## config.mk

```make
export PLATFORM = ihp-sg13g2
export DESIGN_NAME = l2_msg_queue
export DESIGN_NICKNAME = d
export VERILOG_FILES = /design/src/rtl/l2_msg_pkg.sv /design/src/rtl/l2_msg_fifo.sv /design/src/rtl/l2_msg_queue.sv
export SDC_FILE = /design/constraint.sdc
export NUM_CORES = 1
export LEC_CHECK = 0
export ABC_AREA = 1
export BUFFER_PORTS_ARGS = -buffer_cell sg13g2_buf_2
export CORE_UTILIZATION = 60
export CTS_CLUSTER_DIAMETER = 150
export CTS_CLUSTER_SIZE = 4
export DETAILED_ROUTE_END_ITERATION = 7
export HOLD_SLACK_MARGIN = 0.12
export PLACE_DENSITY = 0.81
export RECOVER_POWER = 100
export SYNTH_ARGS = -nofsm -noshare
export SYNTH_HDL_FRONTEND = slang
export SYNTH_SLANG_ARGS = --single-unit
```

## constraint.sdc

```tcl
create_clock -name Clock -period 1.73 [get_ports Clock]
set_input_delay 0.2595 -clock Clock [delete_from_list [all_inputs] [get_ports Clock]]
set_output_delay 0.2595 -clock Clock [all_outputs]
set_load 0.03 [all_outputs]
```

## src/rtl/l2_msg_pkg.sv

```systemverilog
// Shared types for the L1-to-L2 message queue: L2 command encoding, message layout, drain states.
package l2_msg_pkg;

   localparam int unsigned L2_ADDR_W = 26;

   typedef enum logic [1:0] {
      GETLINE        = 2'd0,
      SENDLINE       = 2'd1,
      INVALIDATELINE = 2'd2,
      EVICTLINE      = 2'd3
   } l2_cmd_t;

   typedef struct packed {
      l2_cmd_t                cmd;
      logic [L2_ADDR_W-1:0]   addr;
   } l2_msg_t;

   typedef enum logic [1:0] {
      IDLE  = 2'd0,
      FLUSH = 2'd1,
      DONE  = 2'd2
   } drain_state_t;

endpackage

```

## src/rtl/l2_msg_fifo.sv

```systemverilog
// Registered message FIFO: a push at edge N is on rdat_o/rvld_o after edge N (no bypass).
// Caller must not push when full without popping, and must not pop when empty.
module l2_msg_fifo
   import l2_msg_pkg::*;
#(
   parameter int unsigned DEPTH = 8
) (
   input  logic                   clk_i,
   input  logic                   rst_n_i,
   input  logic                   push_i,
   input  l2_msg_t                wdat_i,
   input  logic                   pop_i,
   output logic                   rvld_o,
   output l2_msg_t                rdat_o,
   output logic                   full_o,
   output logic [$clog2(DEPTH):0] count_o
);

   localparam int unsigned PW = $clog2(DEPTH);
   localparam int unsigned CW = PW + 1;
   localparam logic [CW-1:0] FULL_CNT = CW'(DEPTH);

   l2_msg_t         mem_q [DEPTH];
   logic [PW-1:0]   head_q, head_d;
   logic [PW-1:0]   tail_q, tail_d;
   logic [CW-1:0]   count_q, count_d;
   logic            rvld_q;
   l2_msg_t         rdat_q, rdat_d;

   assign head_d = pop_i  ? head_q + PW'(1) : head_q;
   assign tail_d = push_i ? tail_q + PW'(1) : tail_q;

   always_comb begin
      count_d = count_q;
      if (push_i && !pop_i) begin
         count_d = count_q + CW'(1);
      end else if (!push_i && pop_i) begin
         count_d = count_q - CW'(1);
      end
   end

   // Next head comes from the write port when the new head slot is the one being written this edge.
   always_comb begin
      rdat_d = rdat_q;
      if (count_d != '0) begin
         if (push_i && (tail_q == head_d)) begin
            rdat_d = wdat_i;
         end else begin
            rdat_d = mem_q[head_d];
         end
      end
   end

   always_ff @(posedge clk_i) begin
      if (push_i) begin
         mem_q[tail_q] <= wdat_i;
      end
   end

   always_ff @(posedge clk_i or negedge rst_n_i) begin
      if (!rst_n_i) begin
         head_q  <= '0;
         tail_q  <= '0;
         count_q <= '0;
         rvld_q  <= 1'b0;
         rdat_q  <= '0;
      end else begin
         head_q  <= head_d;
         tail_q  <= tail_d;
         count_q <= count_d;
         rvld_q  <= (count_d != '0);
         rdat_q  <= rdat_d;
      end
   end

   assign rvld_o  = rvld_q;
   assign rdat_o  = rdat_q;
   assign count_o = count_q;
   assign full_o  = (count_q == FULL_CNT);

endmodule

```

## src/rtl/l2_msg_queue.sv

```systemverilog
// Buffers controller-to-L2 messages; push visible on l2_valid one cycle later, 1 msg/cycle sustained.
// Overflowing pushes are dropped (sticky overflow); L2Q_STATS_EN adds per-command/drop counters.
module l2_msg_queue
   import l2_msg_pkg::*;
#(
   parameter int unsigned DEPTH = 8,
   parameter int unsigned CNT_W = 32
) (
   input  logic                   Clock,
   input  logic                   clear,
   input  logic                   in_valid,
   input  logic [1:0]             in_cmd,
   input  logic [L2_ADDR_W-1:0]   in_addr,
   output logic                   in_ready,
   output logic                   l2_valid,
   output logic [1:0]             l2_cmd,
   output logic [L2_ADDR_W-1:0]   l2_addr,
   input  logic                   l2_ready,
   input  logic                   Finish,
   output logic [$clog2(DEPTH):0] count,
   output logic                   overflow,
   output logic                   drained
);

   if ((DEPTH < 2) || (DEPTH > 64) || ((DEPTH & (DEPTH - 1)) != 0)) begin : g_bad_depth
      $error("l2_msg_queue: DEPTH must be a power of two in 2..64");
   end
   if (CNT_W < 1) begin : g_bad_cnt_w
      $error("l2_msg_queue: CNT_W must be at least 1");
   end

   logic          push, pop, drop, full, to_done;
   l2_msg_t       wr_msg, rd_msg;
   drain_state_t  state_q;
   logic          drained_q;
   logic          overflow_q;

   // A pop in the same cycle frees a slot, so a full queue can still take a message.
   assign in_ready = !full || l2_ready;
   assign push     = in_valid && in_ready;
   assign pop      = l2_valid && l2_ready;
   assign drop     = in_valid && !in_ready;
   assign wr_msg   = '{cmd: l2_cmd_t'(in_cmd), addr: in_addr};

   l2_msg_fifo #(
      .DEPTH (DEPTH)
   ) u_fifo (
      .clk_i   (Clock),
      .rst_n_i (clear),
      .push_i  (push),
      .wdat_i  (wr_msg),
      .pop_i   (pop),
      .rvld_o  (l2_valid),
      .rdat_o  (rd_msg),
      .full_o  (full),
      .count_o (count)
   );

   assign l2_cmd  = rd_msg.cmd;
   assign l2_addr = rd_msg.addr;

   always_ff @(posedge Clock or negedge clear) begin
      if (!clear) begin
         overflow_q <= 1'b0;
      end else if (drop) begin
         overflow_q <= 1'b1;
      end
   end

   // A push landing in the same edge keeps FLUSH, so DONE always means truly empty.
   assign to_done = (state_q == FLUSH) && (count == '0) && !push;

   always_ff @(posedge Clock or negedge clear) begin
      if (!clear) begin
         state_q   <= IDLE;
         drained_q <= 1'b0;
      end else begin
         case (state_q)
            IDLE: begin
               if (Finish) begin
                  state_q <= FLUSH;
               end
            end
            FLUSH: begin
               if (to_done) begin
                  state_q   <= DONE;
                  drained_q <= 1'b1;
               end
            end
            DONE: begin
               if (push) begin
                  state_q   <= FLUSH;
                  drained_q <= 1'b0;
               end
            end
            default: begin
               state_q   <= IDLE;
               drained_q <= 1'b0;
            end
         endcase
      end
   end

   assign overflow = overflow_q;
   assign drained  = drained_q;

`ifdef L2Q_STATS_EN
   logic [CNT_W-1:0] cmd_cnt_q [4];
   logic [CNT_W-1:0] drop_cnt_q;
   logic             reported_q;

   always_ff @(posedge Clock or negedge clear) begin
      if (!clear) begin
         for (int i = 0; i < 4; i++) begin
            cmd_cnt_q[i] <= '0;
         end
         drop_cnt_q <= '0;
         reported_q <= 1'b0;
      end else begin
         if (push && (cmd_cnt_q[in_cmd] != '1)) begin
            cmd_cnt_q[in_cmd] <= cmd_cnt_q[in_cmd] + CNT_W'(1);
         end
         if (drop && (drop_cnt_q != '1)) begin
            drop_cnt_q <= drop_cnt_q + CNT_W'(1);
         end
         if (to_done) begin
            reported_q <= 1'b1;
         end
      end
   end

`ifndef SYNTHESIS
   always @(posedge Clock) begin
      if (clear && to_done && !reported_q) begin
         $display("l2_msg_queue stats: GETLINE=%0d SENDLINE=%0d INVALIDATELINE=%0d EVICTLINE=%0d dropped=%0d",
                  cmd_cnt_q[0], cmd_cnt_q[1], cmd_cnt_q[2], cmd_cnt_q[3], drop_cnt_q);
      end
   end
`endif
`endif

endmodule

```

## ihp-sg13g2_excerpts/config.mk

```make
# From ihp-sg13g2/config.mk (excerpt)
# The design's config.mk overrides what is set with ?=.
export DONT_USE_CELLS += \
sg13g2_lgcp_1 \
sg13g2_sighold \
sg13g2_slgcp_1 \
sg13g2_dfrbp_2
export IO_PLACER_V ?= Metal2
export IO_PLACER_H ?= Metal3
export MIN_ROUTING_LAYER    ?= Metal2
export MAX_ROUTING_LAYER    ?= Metal5
```

## ihp-sg13g2_excerpts/tech.lef

```lef
# From ihp-sg13g2/lef/sg13g2_tech.lef (excerpt)
LAYER Metal2
  TYPE ROUTING ;
  DIRECTION VERTICAL ;
  PITCH 0.48 ;
  WIDTH 0.20 ;
END Metal2
LAYER Metal3
  TYPE ROUTING ;
  DIRECTION HORIZONTAL ;
  PITCH 0.42 ;
  WIDTH 0.20 ;
END Metal3
LAYER Metal4
  TYPE ROUTING ;
  DIRECTION VERTICAL ;
  PITCH 0.48 ;
  WIDTH 0.20 ;
END Metal4
LAYER Metal5
  TYPE ROUTING ;
  DIRECTION HORIZONTAL ;
  PITCH 0.42 ;
  WIDTH 0.20 ;
END Metal5
# From ihp-sg13g2/lef/sg13g2_stdcell.lef (excerpt)
SITE CoreSite
  CLASS CORE ;
  SIZE 0.48 BY 3.78 ;
END CoreSite
```

## ihp-sg13g2_excerpts/setRC.tcl

```tcl
# From ihp-sg13g2/setRC.tcl (excerpt)
# kohm/um and pF/um, for estimates until the routed wires are extracted.
set_layer_rc -layer Metal2 -resistance 2.53519E-03 -capacitance 1.69121E-04
set_layer_rc -layer Metal3 -resistance 1.54329E-03 -capacitance 1.82832E-04
set_layer_rc -layer Metal4 -resistance 6.31424E-04 -capacitance 1.66454E-04
set_layer_rc -layer Metal5 -resistance 6.84051E-04 -capacitance 8.57431E-05
set_wire_rc -signal -resistance 2.07259E-03 -capacitance 1.73072E-04
set_wire_rc -clock -resistance 2.48603E-03 -capacitance 1.44812E-04
```

## ihp-sg13g2_excerpts/cells.lib

```liberty
/* Parts of the Liberty data used for synthesis and timing (excerpt, values as in the source). It
   holds, for a selection of cell families, the type with the most instances after synthesis of run
   1. It also covers part of the worst setup path after synthesis of run 1. Some of that path's arcs
   have their delay table, in full. Further tables are examples, with their first few index points
   only. Everything else is left out. */
/* ihp-sg13g2/lib/sg13g2_stdcell_typ_1p20V_25C.lib */
library (sg13g2_stdcell_typ_1p20V_25C) {
  delay_model : table_lookup;
  capacitive_load_unit (1,pf);
  leakage_power_unit : "1pW";
  time_unit : "1ns";
  voltage_unit : "1V";
  input_threshold_pct_fall : 50;
  input_threshold_pct_rise : 50;
  nom_temperature : 25;
  nom_voltage : 1.2;
  output_threshold_pct_fall : 50;
  output_threshold_pct_rise : 50;
  slew_lower_threshold_pct_fall : 20;
  slew_lower_threshold_pct_rise : 20;
  slew_upper_threshold_pct_fall : 80;
  slew_upper_threshold_pct_rise : 80;
  operating_conditions (sg13g2_stdcell_typ_1p20V_25C) {
    process : 1;
    temperature : 25;
    voltage : 1.2;
  }
  lu_table_template (TIMING_DELAY_7x7ds1) {
    variable_1 : input_net_transition;
    variable_2 : total_output_net_capacitance;
  }
  power_lut_template (passive_POWER_7x1ds1) {
    variable_1 : input_transition_time;
  }
  cell (sg13g2_buf_2) {
    area : 9.072;
    cell_leakage_power : 181.545;
    pin (X) {
      direction : "output";
      function : "A";
      max_capacitance : 0.6;
    }
    pin (A) {
      direction : "input";
      capacitance : 0.00261926;
      rise_capacitance : 0.002663;
      fall_capacitance : 0.00257552;
    }
  }
  cell (sg13g2_dfrbpq_1) {
    area : 48.9888;
    cell_leakage_power : 510.516;
    pin (Q) {
      direction : "output";
      function : "IQ";
      max_capacitance : 0.3;
      timing () {
        related_pin : "CLK";
        timing_sense : non_unate;
        timing_type : rising_edge;
        cell_rise (TIMING_DELAY_7x7ds1) {
          index_1 ("0.0186, 0.0966, 0.174, 0.3294, 0.6408, 1.263, 2.5074");
          index_2 ("0.001, 0.0234, 0.039, 0.0648, 0.108, 0.18, 0.3");
          values ( \
            "0.156312, 0.221556, 0.264872, 0.336742, 0.456284, 0.655461, 0.98727", \
            "0.193883, 0.259702, 0.303134, 0.374646, 0.494267, 0.693571, 1.02603", \
            "0.219552, 0.28525, 0.328671, 0.400172, 0.519756, 0.718981, 1.05283", \
            "0.258003, 0.323679, 0.367198, 0.438686, 0.558207, 0.75734, 1.0894", \
            "0.313349, 0.378983, 0.422406, 0.494019, 0.613563, 0.812697, 1.14462", \
            "0.389671, 0.455303, 0.498808, 0.570266, 0.689911, 0.889149, 1.22102", \
            "0.492522, 0.55849, 0.601935, 0.673454, 0.793027, 0.992345, 1.32417" \
          );
        }
      }
    }
    pin (CLK) {
      direction : "input";
      capacitance : 0.00276968;
      rise_capacitance : 0.00296935;
      fall_capacitance : 0.00253673;
      internal_power () {
        rise_power (passive_POWER_7x1ds1) {
          index_1 ("0.0186, 0.0966");
          values ( \
            "0.0110468, 0.0106605" \
          );
        }
      }
    }
    pin (D) {
      direction : "input";
      capacitance : 0.00141962;
      rise_capacitance : 0.00140953;
      fall_capacitance : 0.00142972;
    }
    pin (RESET_B) {
      direction : "input";
      capacitance : 0.00508666;
      rise_capacitance : 0.00509659;
      fall_capacitance : 0.00507838;
    }
    ff (IQ,IQN) {
      clear : "RESET_B'";
      clocked_on : "CLK";
      next_state : "D";
    }
  }
  cell (sg13g2_inv_1) {
    area : 5.4432;
    cell_leakage_power : 63.0032;
    pin (Y) {
      direction : "output";
      function : "!(A)";
      max_capacitance : 0.3;
    }
    pin (A) {
      direction : "input";
      capacitance : 0.00286745;
      rise_capacitance : 0.0029192;
      fall_capacitance : 0.00281571;
    }
  }
  cell (sg13g2_nand2_1) {
    area : 7.2576;
    cell_leakage_power : 81.2456;
    pin (Y) {
      direction : "output";
      function : "!(A*B)";
      max_capacitance : 0.3;
      timing () {
        related_pin : "A";
        timing_sense : negative_unate;
        timing_type : combinational;
        cell_fall (TIMING_DELAY_7x7ds1) {
          index_1 ("0.0186, 0.0966, 0.174, 0.3294, 0.6408, 1.263, 2.5074");
          index_2 ("0.001, 0.0234, 0.039, 0.0648, 0.108, 0.18, 0.3");
          values ( \
            "0.0301493, 0.124142, 0.187883, 0.29313, 0.469409, 0.762919, 1.25192", \
            "0.0529312, 0.165599, 0.230177, 0.335584, 0.511926, 0.805905, 1.2946", \
            "0.0657727, 0.201198, 0.27019, 0.377409, 0.55381, 0.84744, 1.33675", \
            "0.083334, 0.257155, 0.338092, 0.455491, 0.636576, 0.930417, 1.41947", \
            "0.108238, 0.339725, 0.442995, 0.58445, 0.789091, 1.09727, 1.58804", \
            "0.142924, 0.458353, 0.594399, 0.778627, 1.03151, 1.38982, 1.91688", \
            "0.191579, 0.617376, 0.80621, 1.05328, 1.38733, 1.84044, 2.47157" \
          );
        }
      }
    }
    pin (A) {
      direction : "input";
      capacitance : 0.00288593;
      rise_capacitance : 0.00292764;
      fall_capacitance : 0.00284422;
    }
    pin (B) {
      direction : "input";
      capacitance : 0.00297812;
      rise_capacitance : 0.00309603;
      fall_capacitance : 0.0028602;
    }
  }
  cell (sg13g2_o21ai_1) {
    area : 9.072;
    cell_leakage_power : 126.64;
    pin (Y) {
      direction : "output";
      function : "!((A1+A2)*B1)";
      max_capacitance : 0.3;
    }
    pin (A1) {
      direction : "input";
      capacitance : 0.00337155;
      rise_capacitance : 0.00346418;
      fall_capacitance : 0.00327892;
    }
    pin (A2) {
      direction : "input";
      capacitance : 0.0033406;
      rise_capacitance : 0.00352754;
      fall_capacitance : 0.00315366;
    }
    pin (B1) {
      direction : "input";
      capacitance : 0.00320963;
      rise_capacitance : 0.00329962;
      fall_capacitance : 0.00311964;
    }
  }
}
```

After elaboration in Yosys (flattened, before gate mapping)
Memories as Yosys holds them, arrays and structs flattened. A register that Yosys moved wholly into a read port is not among the register bits.
Cells that the tools add are included.
Operators by class
  div/mod/pow operators: 0
  eq/ne operators: 6
  add/sub/neg operators: 4
  multiply operators: 0
  bitwise gates (word level): 1
  multiplexer cells: 12
  shift operators: 0
  reduce and logical (&&, ||, !) cells: 18
  order comparisons: 0
Operators by type and width (number)
  4-bit two-way mux: 2
  1-bit logical AND: 7
  3-bit by 1-bit adder with 3-bit output, second input constant: 2
  2-bit two-way mux: 3
  2-bit case mux with 3 select lines: 1
  3-bit AND reduction: 2
  1-bit logical NOT: 5
  4-bit by 1-bit adder with 4-bit output, second input constant: 1
  4-bit equality test, second input constant: 1
  4-bit logical NOT: 1
  1-bit two-way mux: 4
  2-bit != test, second input constant: 2
  4-bit nonzero test: 1
  4-bit by 1-bit subtractor with 4-bit output, second input constant: 1
  3-bit two-way mux: 1
  1-bit case mux with 3 select lines: 1
  2-bit by 1-bit equality test with 1-bit output, second input constant: 1
  2-bit equality test, second input constant: 1
  2-bit logical NOT: 1
  2-bit by 1-bit != test with 1-bit output, second input constant: 1
  1-bit logical OR: 1
  1-bit NOT: 1
Word-level totals
  memory bits (read-only): 0
  input bits: 33
  bits in latches: 0
  flip-flop bits (word level): 15
  logic and storage cells: 49
  RAM bits: 224
  memories: 1
Memories
  u_fifo.mem_q: depth 8, width 28, rd ports 1, clocked after Yosys merged registers in 1, write ports 1, RTL line l2_msg_fifo.sv:23  | l2_msg_t mem_q [DEPTH];

Logic depth before layout (Yosys ltp)
Gate-level depths: netlist of run 1.
  word-level depth: 9
  gate-level depth with buffers: 16
  gate-level depth less buffers: 13

Modules after synthesis
From an unflattened synthesis of run 1, not the netlist that was laid out.
Unflattened totals
  cells, all modules: 1521
  area total of the unflattened synthesis: 23563.6 µm²
Modules (own cells, without submodules)
  l2_msg_fifo: cells an instance 1488, instances 1, area each 23128.2 µm²
  l2_msg_queue: cells an instance 33, instances 1, area each 435.5 µm²

Worst setup path before layout of run 1
OpenSTA, ideal clock, no wires.
  kind: flip-flop to flip-flop
  start: reg u_fifo.count_q[0] (netlist: u_fifo.count_o[0])
  end: reg u_fifo.rdat_o[0] (netlist name)
  setup slack: 0.284 ns
  cell stages (with the launch flop): 14
  data arrival time: 1.329 ns
  path through: dfrbpq_1 nor2_2 nand3_1 buf_2 nand3_1 nand2_1 nor2b_1 nor2_1 nand2_1 nor2_2 buf_4 buf_2 nand3b_1 nor2b_1
On the way
  cells in the longest elaborated chain, start to end: 9
  elaborated cells between the ends (all ways): 12
RTL lines
  start: declaration: RTL line l2_msg_fifo.sv:26  | logic [CW-1:0] count_q, count_d;
  start signal: assignment: RTL line l2_msg_fifo.sv:70  | count_q <= count_d;
  4-bit equality test (*): RTL line l2_msg_fifo.sv:79  | assign full_o = (count_q == FULL_CNT);
  1-bit logical NOT (*): RTL line l2_msg_queue.sv:39  | assign in_ready = !full || l2_ready;
  1-bit logical OR (*): RTL line l2_msg_queue.sv:39
  named net in_ready: RTL line l2_msg_queue.sv:14  | output logic in_ready,
  1-bit logical AND (*): RTL line l2_msg_queue.sv:40  | assign push = in_valid && in_ready;
  1-bit logical NOT: RTL line l2_msg_fifo.sv:37  | end else if (!push_i && pop_i) begin
  1-bit logical AND: RTL line l2_msg_fifo.sv:37
  4-bit two-way mux: RTL line l2_msg_fifo.sv:37
  4-bit two-way mux (*): RTL line l2_msg_fifo.sv:35  | if (push_i && !pop_i) begin
  4-bit nonzero test (*): RTL line l2_msg_fifo.sv:45  | if (count_d != '0) begin
The timed path passes the listed nets; every way through them passes the cells marked *.
A chain may end at the register's enable or synchronous reset.

Worst setup path after layout of run 1
  start: reg u_fifo.rvld_q (netlist: u_fifo.rvld_o)
  end: reg u_fifo.rdat_o[0] (netlist name)
On the way
  cells in the longest elaborated chain, start to end: 5
  elaborated cells between the ends (all ways): 8
RTL lines
  start: declaration: RTL line l2_msg_fifo.sv:27  | logic rvld_q;
  start signal: assignment: RTL line l2_msg_fifo.sv:71  | rvld_q <= (count_d != '0);
  1-bit logical AND (*): RTL line l2_msg_queue.sv:41  | assign pop = l2_valid && l2_ready;
  1-bit logical AND / 1-bit logical NOT (equally long branches): RTL line l2_msg_fifo.sv:37, l2_msg_fifo.sv:35
  4-bit two-way mux / 1-bit logical AND (equally long branches): RTL line l2_msg_fifo.sv:37, l2_msg_fifo.sv:35
  4-bit two-way mux: RTL line l2_msg_fifo.sv:35
  4-bit nonzero test: RTL line l2_msg_fifo.sv:45
Every way passes the cells marked *; elsewhere a longest branch is shown, timed or not.

The excerpt's cells in the synthesized netlist of run 1
Cells by type
  nand2_1: number 334, area 2424.0 µm²
  dfrbpq_1: number 267, area 13080.0 µm²
  o21ai_1: number 228, area 2068.4 µm²
  inv_1: number 77, area 419.1 µm²
  buf_2: number 61, area 553.4 µm²
  other types (21): number 605, area 5668.1 µm²
  all cells: number 1572, area 24213.1 µm²

Worst setup path after synthesis of run 1, arc by arc
OpenSTA, ideal clock, no wires.
Start of the path
  kind: flip-flop to flip-flop
  launch clock arrival: 0.0000 ns
Arc by arc
  dfrbpq_1: pins CLK -> Q, edge in and out rise -> rise, slew at the input 0.0000 ns, fanout 5, load capacitance 0.0449 pF, arc delay 0.2721 ns
  nor2_2: pins B -> Y, edge in and out rise -> fall, slew at the input 0.1891 ns, fanout 5, load capacitance 0.0150 pF, arc delay 0.0913 ns
  nand3_1: pins B -> Y, edge in and out fall -> rise, slew at the input 0.0650 ns, fanout 1, load capacitance 0.0027 pF, arc delay 0.0513 ns
  buf_2: pins A -> X, edge in and out rise -> rise, slew at the input 0.0405 ns, fanout 5, load capacitance 0.0422 pF, arc delay 0.1300 ns
  nand3_1: pins A -> Y, edge in and out rise -> fall, slew at the input 0.0954 ns, fanout 2, load capacitance 0.0057 pF, arc delay 0.0999 ns
  nand2_1: pins A -> Y, edge in and out fall -> rise, slew at the input 0.0828 ns, fanout 2, load capacitance 0.0059 pF, arc delay 0.0580 ns
  nor2b_1: pins A -> Y, edge in and out rise -> fall, slew at the input 0.0466 ns, fanout 1, load capacitance 0.0028 pF, arc delay 0.0345 ns
  nor2_1: pins B -> Y, edge in and out fall -> rise, slew at the input 0.0265 ns, fanout 2, load capacitance 0.0058 pF, arc delay 0.0667 ns
  nand2_1: pins A -> Y, edge in and out rise -> fall, slew at the input 0.0678 ns, fanout 1, load capacitance 0.0055 pF, arc delay 0.0656 ns
  nor2_2: pins B -> Y, edge in and out fall -> rise, slew at the input 0.0516 ns, fanout 2, load capacitance 0.0095 pF, arc delay 0.0680 ns
  buf_4: pins A -> X, edge in and out rise -> rise, slew at the input 0.0623 ns, fanout 10, load capacitance 0.0300 pF, arc delay 0.1181 ns
  buf_2: pins A -> X, edge in and out rise -> rise, slew at the input 0.0480 ns, fanout 10, load capacitance 0.0308 pF, arc delay 0.1161 ns
  nand3b_1: pins B -> Y, edge in and out rise -> fall, slew at the input 0.0735 ns, fanout 1, load capacitance 0.0022 pF, arc delay 0.0815 ns
  nor2b_1: pins B_N -> Y, edge in and out fall -> fall, slew at the input 0.0548 ns, fanout 1, load capacitance 0.0014 pF, arc delay 0.0755 ns
End of the path
  data arrival time: 1.3286 ns
  required time: 1.6122 ns
  setup slack: 0.2836 ns

==> results.ini, run 1 <==
[logic_synthesis]
synthXorXnorAreaFrac_pct = 0.3597
synth_top_cell_by_area = dfrbpq_1
synth_mux_area_share_pct = 0
netlist_area_um2 = 24210
syn_inst = 1572
synth_most_common_cell = nand2_1
synth_comb_area_leader = simple AND/OR/NAND/NOR gates
ys_warn_count = 1
ys_seq_elements = 267
yosys.area_share.simple_pct = 30.58
ys_top_cells_by_area = dfrbpq_1, nand2_1, o21ai_1
synth.top_cell.area_share_pct = 54.02
synth.avg_cell_area_um2 = 15.40
synthFlopType = dfrbpq_1
synth-compound-area-share_pct = 8.685
yosysUniqueCellTypes = 26
seq_area_frac_synth_pct = 54.02
synth_common_cells = nand2_1, dfrbpq_1, o21ai_1

[floorplanning]
die_y_um = 235.9
tapCellCount = 0
die_x_um = 235.9
io_pins = 69
die_area_um2 = 55640
core_area_um2 = 39340
start_util_pct = 61.54
rows = 52

[detailed_routing]
vias = 12650
drcViolationCount = 0
firstDrtPassIters = 5
routed_via_density = 6.126
postRouteWirelength_um = 55130
wl_per_cell_um = 26.71
ant_nets = 0
wirelength_metal2_um = 29140
drt_iter0_markers = 1006
routed-wl-metal3_um = 21680
wl_metal4_um = 4272

[pwr]
p_leak_nw = 769.9
total_power_mw = 35.23
ir_worst_vdd_v = 0.02307
cellPowerDensity_nw_per_um2 = 1107

[layout]
multi_input_area_um2 = 9616
n_fill_cell = 1424
seqCellArea_um2 = 13080
area_growth_pct = 31.38
stdcell_area_um2 = 31810
utilization_pct = 80.86
diodes = 0
drive_above_1_share_pct = 11.24
final_nets = 2085

[status]
violations = fanout limit
status = complete, but fails checks

[clock_network]
clk_pin_slew_ps = 20
clk_latency_ps = 400
cts_buffers = 84
cts_root_buf = buf_8
clock_sinks = 267
cts_tree = done
ctsHtreeMaxLevel = 4
clock_path_buffers = 3

[timing]
drv_slew = 0
finalSetupViolations = 0
post-route-min-period_ps = 1659
rsz0062_at_grt = yes
finalCritPeriodShare_pct = 95.91
hold_violations = 0
worstMarginPinSlew_ps = 352.8
drv_fanout = 1
setup_ws_ps = 70.68
clock_skew_ps = 13.95
slew_headroom_pct = 85.93
clock.fmax_ghz = 0.6027

[place]
place_ws_ps = -88.02
place_area_um2 = 27090
port_buffers = 68
gp_congestion = 0.4528
detailed_place_hpwl_um = 35660

[grt]
antenna_found_initial = 0
globalRouteTotalUtil_pct = 12.87
grt_max_degree = 17
grt_pass1_wl_um = 84220
grt_overflow = 0
grt_pass1_vias = 12170

[min_path]
hold_class = in2reg

[critical_path]
critPathRequiredTime_ps = 2010
end_kind = register
crit_type = reg2reg
reg2reg_slack_ps = 70
crit_path_start_kind = register
arrival_ps = 1940
critPathMaxFanout = 8

[run]
cap_violations = 0

-- stage by stage --
| stage | TNS, ps | cells | hold WS (ps) |
|---|---|---|---|
| 5_1_grt | -216.1 | 2064 | 130.4 |
| 6_report | 0 | 2064 | 138.7 |
| 2_1_floorplan | 0 | 1795 | 265.7 |
| 3_5_place_dp | -548.9 | 1946 | 278.6 |
| 3_3_place_gp | -54.01 | 1946 | 268.0 |
| 4_1_cts | 0 | 2058 | 121.0 |
-- final cells by class --
class	count	area share [%]
clock buffer	97	13.76
clock inverter	1	0.01711
inverter	79	1.375
multi-input combinational	1114	30.23
sequential	267	41.12
tie	224	5.110
timing repair buffer	282	8.390
-- where the power goes --
group          switching [mW]  internal [mW]
Sequential              0.947           12.4
Clock                    2.73           8.06
Combinational            6.51           4.62
-- worst max-delay path: stages, from the launching register on --
cell      delay, ps
dfrbpq_1        190
nand2_2          90
nor2b_2         110
nand3_1         160
nand2_2         100
buf_4           150
buf_4           130
buf_4           120
nand2b_1        100
nand3_1          80
nand3_1         100
nor2b_1         100
nor2_1           70
nor2b_1          40
-- placed cells by master, fill, tap and decap left out, types with 8 or more instances in the layout --
cell type and instances:
buf_2 85, nand2_2 8, nor2_1 36, buf_16 96, dlygate4sd3_1 11, nand3_1 206, nand2_1 331, nand3b_1 28
buf_1 154, buf_8 16, dfrbpq_1 267, nand2b_1 198, buf_4 17, tiehi 224, inv_1 78, o21ai_1 228
nor2b_1 56
-- routing by layer --
metal	vias up	global-route usage, %	share of wire, %
Metal1	6090	-	-
Metal2	5892	34.02	53
Metal3	657	18.32	39
Metal4	6	0.8289	7.7
Metal5	-	0	0.069
-- final timing paths --
kind	from	to	depth (start not counted)
worst max register to register	u_fifo.rvld_o$_DFF_PN0_	u_fifo.rdat_o[0]$_DFFE_PN0P_	13
worst min-delay path	in_addr[14]	u_fifo.rdat_o[14]$_DFFE_PN0P_	5
min in group asynchronous	clear	u_fifo.count_o[3]$_DFF_PN0_	2
worst min register to register	u_fifo.mem_q[3][27]$_DFFE_PP_	u_fifo.mem_q[3][27]$_DFFE_PP_	2
max in group asynchronous	clear	u_fifo.rdat_o[21]$_DFFE_PN0P_	4
worst max-delay path	u_fifo.rvld_o$_DFF_PN0_	u_fifo.rdat_o[0]$_DFFE_PN0P_	13
-- repair_timing --
action                     4_1_cts  5_1_grt
setup buffers                    3        6
setup endpoints to repair       17       40
resized for setup                9       31
pin swaps                        1        5
hold buffers                    11        0
hold endpoints to repair        12        0
-- kinds of logic (layout without fill, tap and decap cells) --
group | count (synthesis) | after routing
and+or+nand+nor | 877 | 877
buffers and inverters | 190 | 459
DFF | 267 | 267
other | 1 | 224
xor gates and xnor gates | 6 | 6
AOI/OAI and AO/OA | 231 | 231
-- flip-flops by register name (all words and copies together), names as in the netlist --
register and cells:
state_q 2, u_fifo.mem_q 224, u_fifo.rvld_o 1, overflow 1, u_fifo.rdat_o 28, drained 1, u_fifo.tail_q 3, u_fifo.count_o 4
u_fifo.head_q 3
(Power assumes the default switching activity.)
==> run 2: changes to the inputs <==
==> constraint.sdc (replaced) <==
create_clock -name Clock -period 1.73 [get_ports Clock]
set_input_delay 0.0865 -clock Clock [delete_from_list [all_inputs] [get_ports Clock]]
set_output_delay 0.0865 -clock Clock [all_outputs]
set_load 0.03 [all_outputs]
==> run 2 against run 1 <==
Compared with the run above:
- the flow finishes with violations (fanout limit, setup timing)
- clock power barely moved
- die area unchanged
- combinational power about the same
- clock skew is 3.4 ps lower
- utilization increased by 1.2 points
- flip-flop and latch count did not move
- design area rose by 1.5%
- routed wire length up 3.3%
- sequential share of layout area shrank 0.59 points
- maximum frequency is 4.9% lower
- non-clock buffer count grew 33
- sequential power barely moved
==> results.ini, run 2 (same netlist as run 1, synthesis figures left out) <==
[status]
status = complete, but fails checks
violations = fanout limit, setup timing

[clock_network]
clock_sinks = 267  ; unchanged
cts_root_buf = buf_8
clock_path_buffers = 3  ; unchanged
clk_pin_slew_ps = 20  ; about the same
cts_buffers = 84  ; unchanged
ctsHtreeMaxLevel = 4  ; unchanged
cts_tree = done
clk_latency_ps = 390  ; about the same

[grt]
grt_pass1_wl_um = 85110  ; +1.1%
globalRouteTotalUtil_pct = 13.00  ; +0.12 points
grt_overflow = 0  ; unchanged
antenna_found_initial = 0  ; unchanged
grt_pass1_vias = 12090  ; -0.63%
grt_max_degree = 17  ; unchanged

[place]
place_area_um2 = 26960  ; -0.51%
gp_congestion = 0.4624  ; +2.1%
port_buffers = 68  ; unchanged
detailed_place_hpwl_um = 35480  ; -0.49%

[floorplanning]
die_area_um2 = 55640  ; unchanged
start_util_pct = 61.54  ; unchanged
tapCellCount = 0  ; unchanged
io_pins = 69  ; unchanged
core_area_um2 = 39340  ; unchanged
die_y_um = 235.9  ; unchanged
rows = 52  ; unchanged
die_x_um = 235.9  ; unchanged

[pwr]
total_power_mw = 35.33  ; +0.30%
p_leak_nw = 755.6  ; -1.9%
ir_worst_vdd_v = 0.04019  ; +74%
cellPowerDensity_nw_per_um2 = 1095  ; -1.2%

[critical_path]
critPathRequiredTime_ps = 1990  ; -20 ps
crit_path_max_incr_delay_ps = 230  ; +40 ps
end_kind = register
r2r_end = u_fifo.rdat_o[16]$_DFFE_PN0P_
reg2reg_slack_ps = -10  ; -80 ps
crit_path_start_kind = register
rr_startpoint = u_fifo.rvld_o$_DFF_PN0_
critPathMaxFanout = 7  ; -1
crit_type = reg2reg
arrival_ps = 2010  ; +70 ps
worstRegToRegCells = 14  ; +1
critPathLaunch = u_fifo.rvld_o$_DFF_PN0_
path_cells = nand2_2 -> nor2b_2 -> xor2_1 -> buf_2 -> o21ai_1 -> nor2_2 -> nand2_2 -> buf_8 -> inv_8 -> buf_4 -> nand2_1 -> nand2_1 -> nor2_1 -> nor2b_1
crit_slowest_cell = xor2_1

[detailed_routing]
postRouteWirelength_um = 56940  ; +3.3%
vias = 12820  ; +1.4%
routed-wl-metal3_um = 22030  ; +1.6%
drt_iter0_markers = 1172  ; +17%
wl_per_cell_um = 27.15  ; +1.7%
ant_nets = 0  ; unchanged
firstDrtPassIters = 5  ; unchanged
routed_via_density = 6.113  ; -0.22%
drcViolationCount = 0  ; unchanged
wirelength_metal2_um = 30940  ; +6.2%
wl_metal4_um = 3945  ; -7.7%

[timing]
slew_headroom_pct = 88.49  ; +2.6 points
drv_slew = 0  ; unchanged
worstMarginPinSlew_ps = 288.6  ; -64.17 ps
drv_fanout = 1  ; unchanged
finalCritPeriodShare_pct = 100.8  ; +4.9 points
setup_ws_ps = -14.29  ; -84.97 ps
clock.fmax_ghz = 0.5733  ; -4.9%
rsz0062_at_grt = yes
hold_violations = 0  ; unchanged
clock_skew_ps = 10.60  ; -3.350 ps
finalSetupViolations = 2  ; +2
post-route-min-period_ps = 1744  ; +84.97 ps

[min_path]
worstHoldStart = u_fifo.mem_q[3][6]$_DFFE_PP_
min_to = u_fifo.mem_q[3][6]$_DFFE_PP_
hold_class = reg2reg
hold_depth = 2  ; -3

[layout]
final_cell_mix = nand2_1, dfrbpq_1, o21ai_1
final_nets = 2118  ; +1.6%
stdcell_area_um2 = 32280  ; +1.5%
area_growth_pct = 33.32
largest_register_ffs = 224  ; unchanged
largest_register = u_fifo.mem_q
utilization_pct = 82.05  ; +1.2 points
drive_above_1_share_pct = 12.35  ; +1.1 points
diodes = 0  ; unchanged
layout_commonest_cell = nand2_1

[run]
cap_violations = 0  ; unchanged

==> run 2: worst max path at each step <==
stage               slack [ps]                            end  cells past startpoint
finish                     -10  u_fifo.rdat_o[16]$_DFFE_PN0P_                     14
global route               -90  u_fifo.rdat_o[16]$_DFFE_PN0P_                     14
detailed placement        -150  u_fifo.rdat_o[18]$_DFFE_PN0P_                     13
CTS                        0.3  u_fifo.rdat_o[18]$_DFFE_PN0P_                     13
floorplan                  280   u_fifo.rdat_o[0]$_DFFE_PN0P_                     13
global placement           -40  u_fifo.rdat_o[23]$_DFFE_PN0P_                     12
==> run 2: where the power goes <==
group / switching (mW) / total [mW] / internal [mW]
Sequential: 1.01 / 13.4 / 12.4
Clock: 2.76 / 10.8 / 8.06
Combinational: 6.53 / 11.2 / 4.62
==> run 2: cell type report <==
| cell class | instances | area [µm²] |
|---|---|---|
| clock inverter | 1 | 5.443 |
| inverter | 79 | 444.5 |
| fill | 1366 | 7062 |
| multi-input combinational | 1114 | 9649 |
| sequential | 267 | 13080 |
| tie | 224 | 1626 |
| clock buffer | 97 | 4378 |
| timing repair buffer | 315 | 3097 |
==> run 2: what timing repair did <==
action                     in CTS  in global routing
resized for setup              14                 64
setup endpoints to repair      22                142
hold endpoints to repair      260                  0
hold buffers                   33                  0
setup buffers                   8                 14
pin swaps                       3                 12
gates cloned                    0                  0
==> run 2: layer usage <==
metal / global-route usage [%] / share of wire (%) / vias up
Metal1: - / - / 6142
Metal2: 35.03 / 54 / 6009
Metal3: 18.41 / 39 / 664
Metal4: 0.2737 / 6.9 / 4
Metal5: 0 / 0.021 / -
==> run 2: metrics by stage <==
step / TNS, ps / cells / hold WS (ps) / setup slack [ps]
3_5_place_dp: -921.5 / 1945 / 278.6 / -151.9
5_1_grt: -1511 / 2097 / 297.3 / -87.64
6_report: -15.70 / 2097 / 284.2 / -14.29
2_1_floorplan: 0 / 1795 / 183.5 / 283.7
4_1_cts: 0 / 2084 / 285.4 / 0.2913
3_3_place_gp: -270.4 / 1943 / 271.2 / -42.53
==> run 2: worst max-delay path: cells and delay by family (launching register included) <==
| kind | cells | cell delay (ps) |
|---|---|---|
| AOI/OAI and AO/OA | 1 | 100 |
| and+or+nand+nor | 8 | 650 |
| DFF | 1 | 190 |
| xor gates and xnor gates | 1 | 230 |
| buffers and inverters | 4 | 440 |
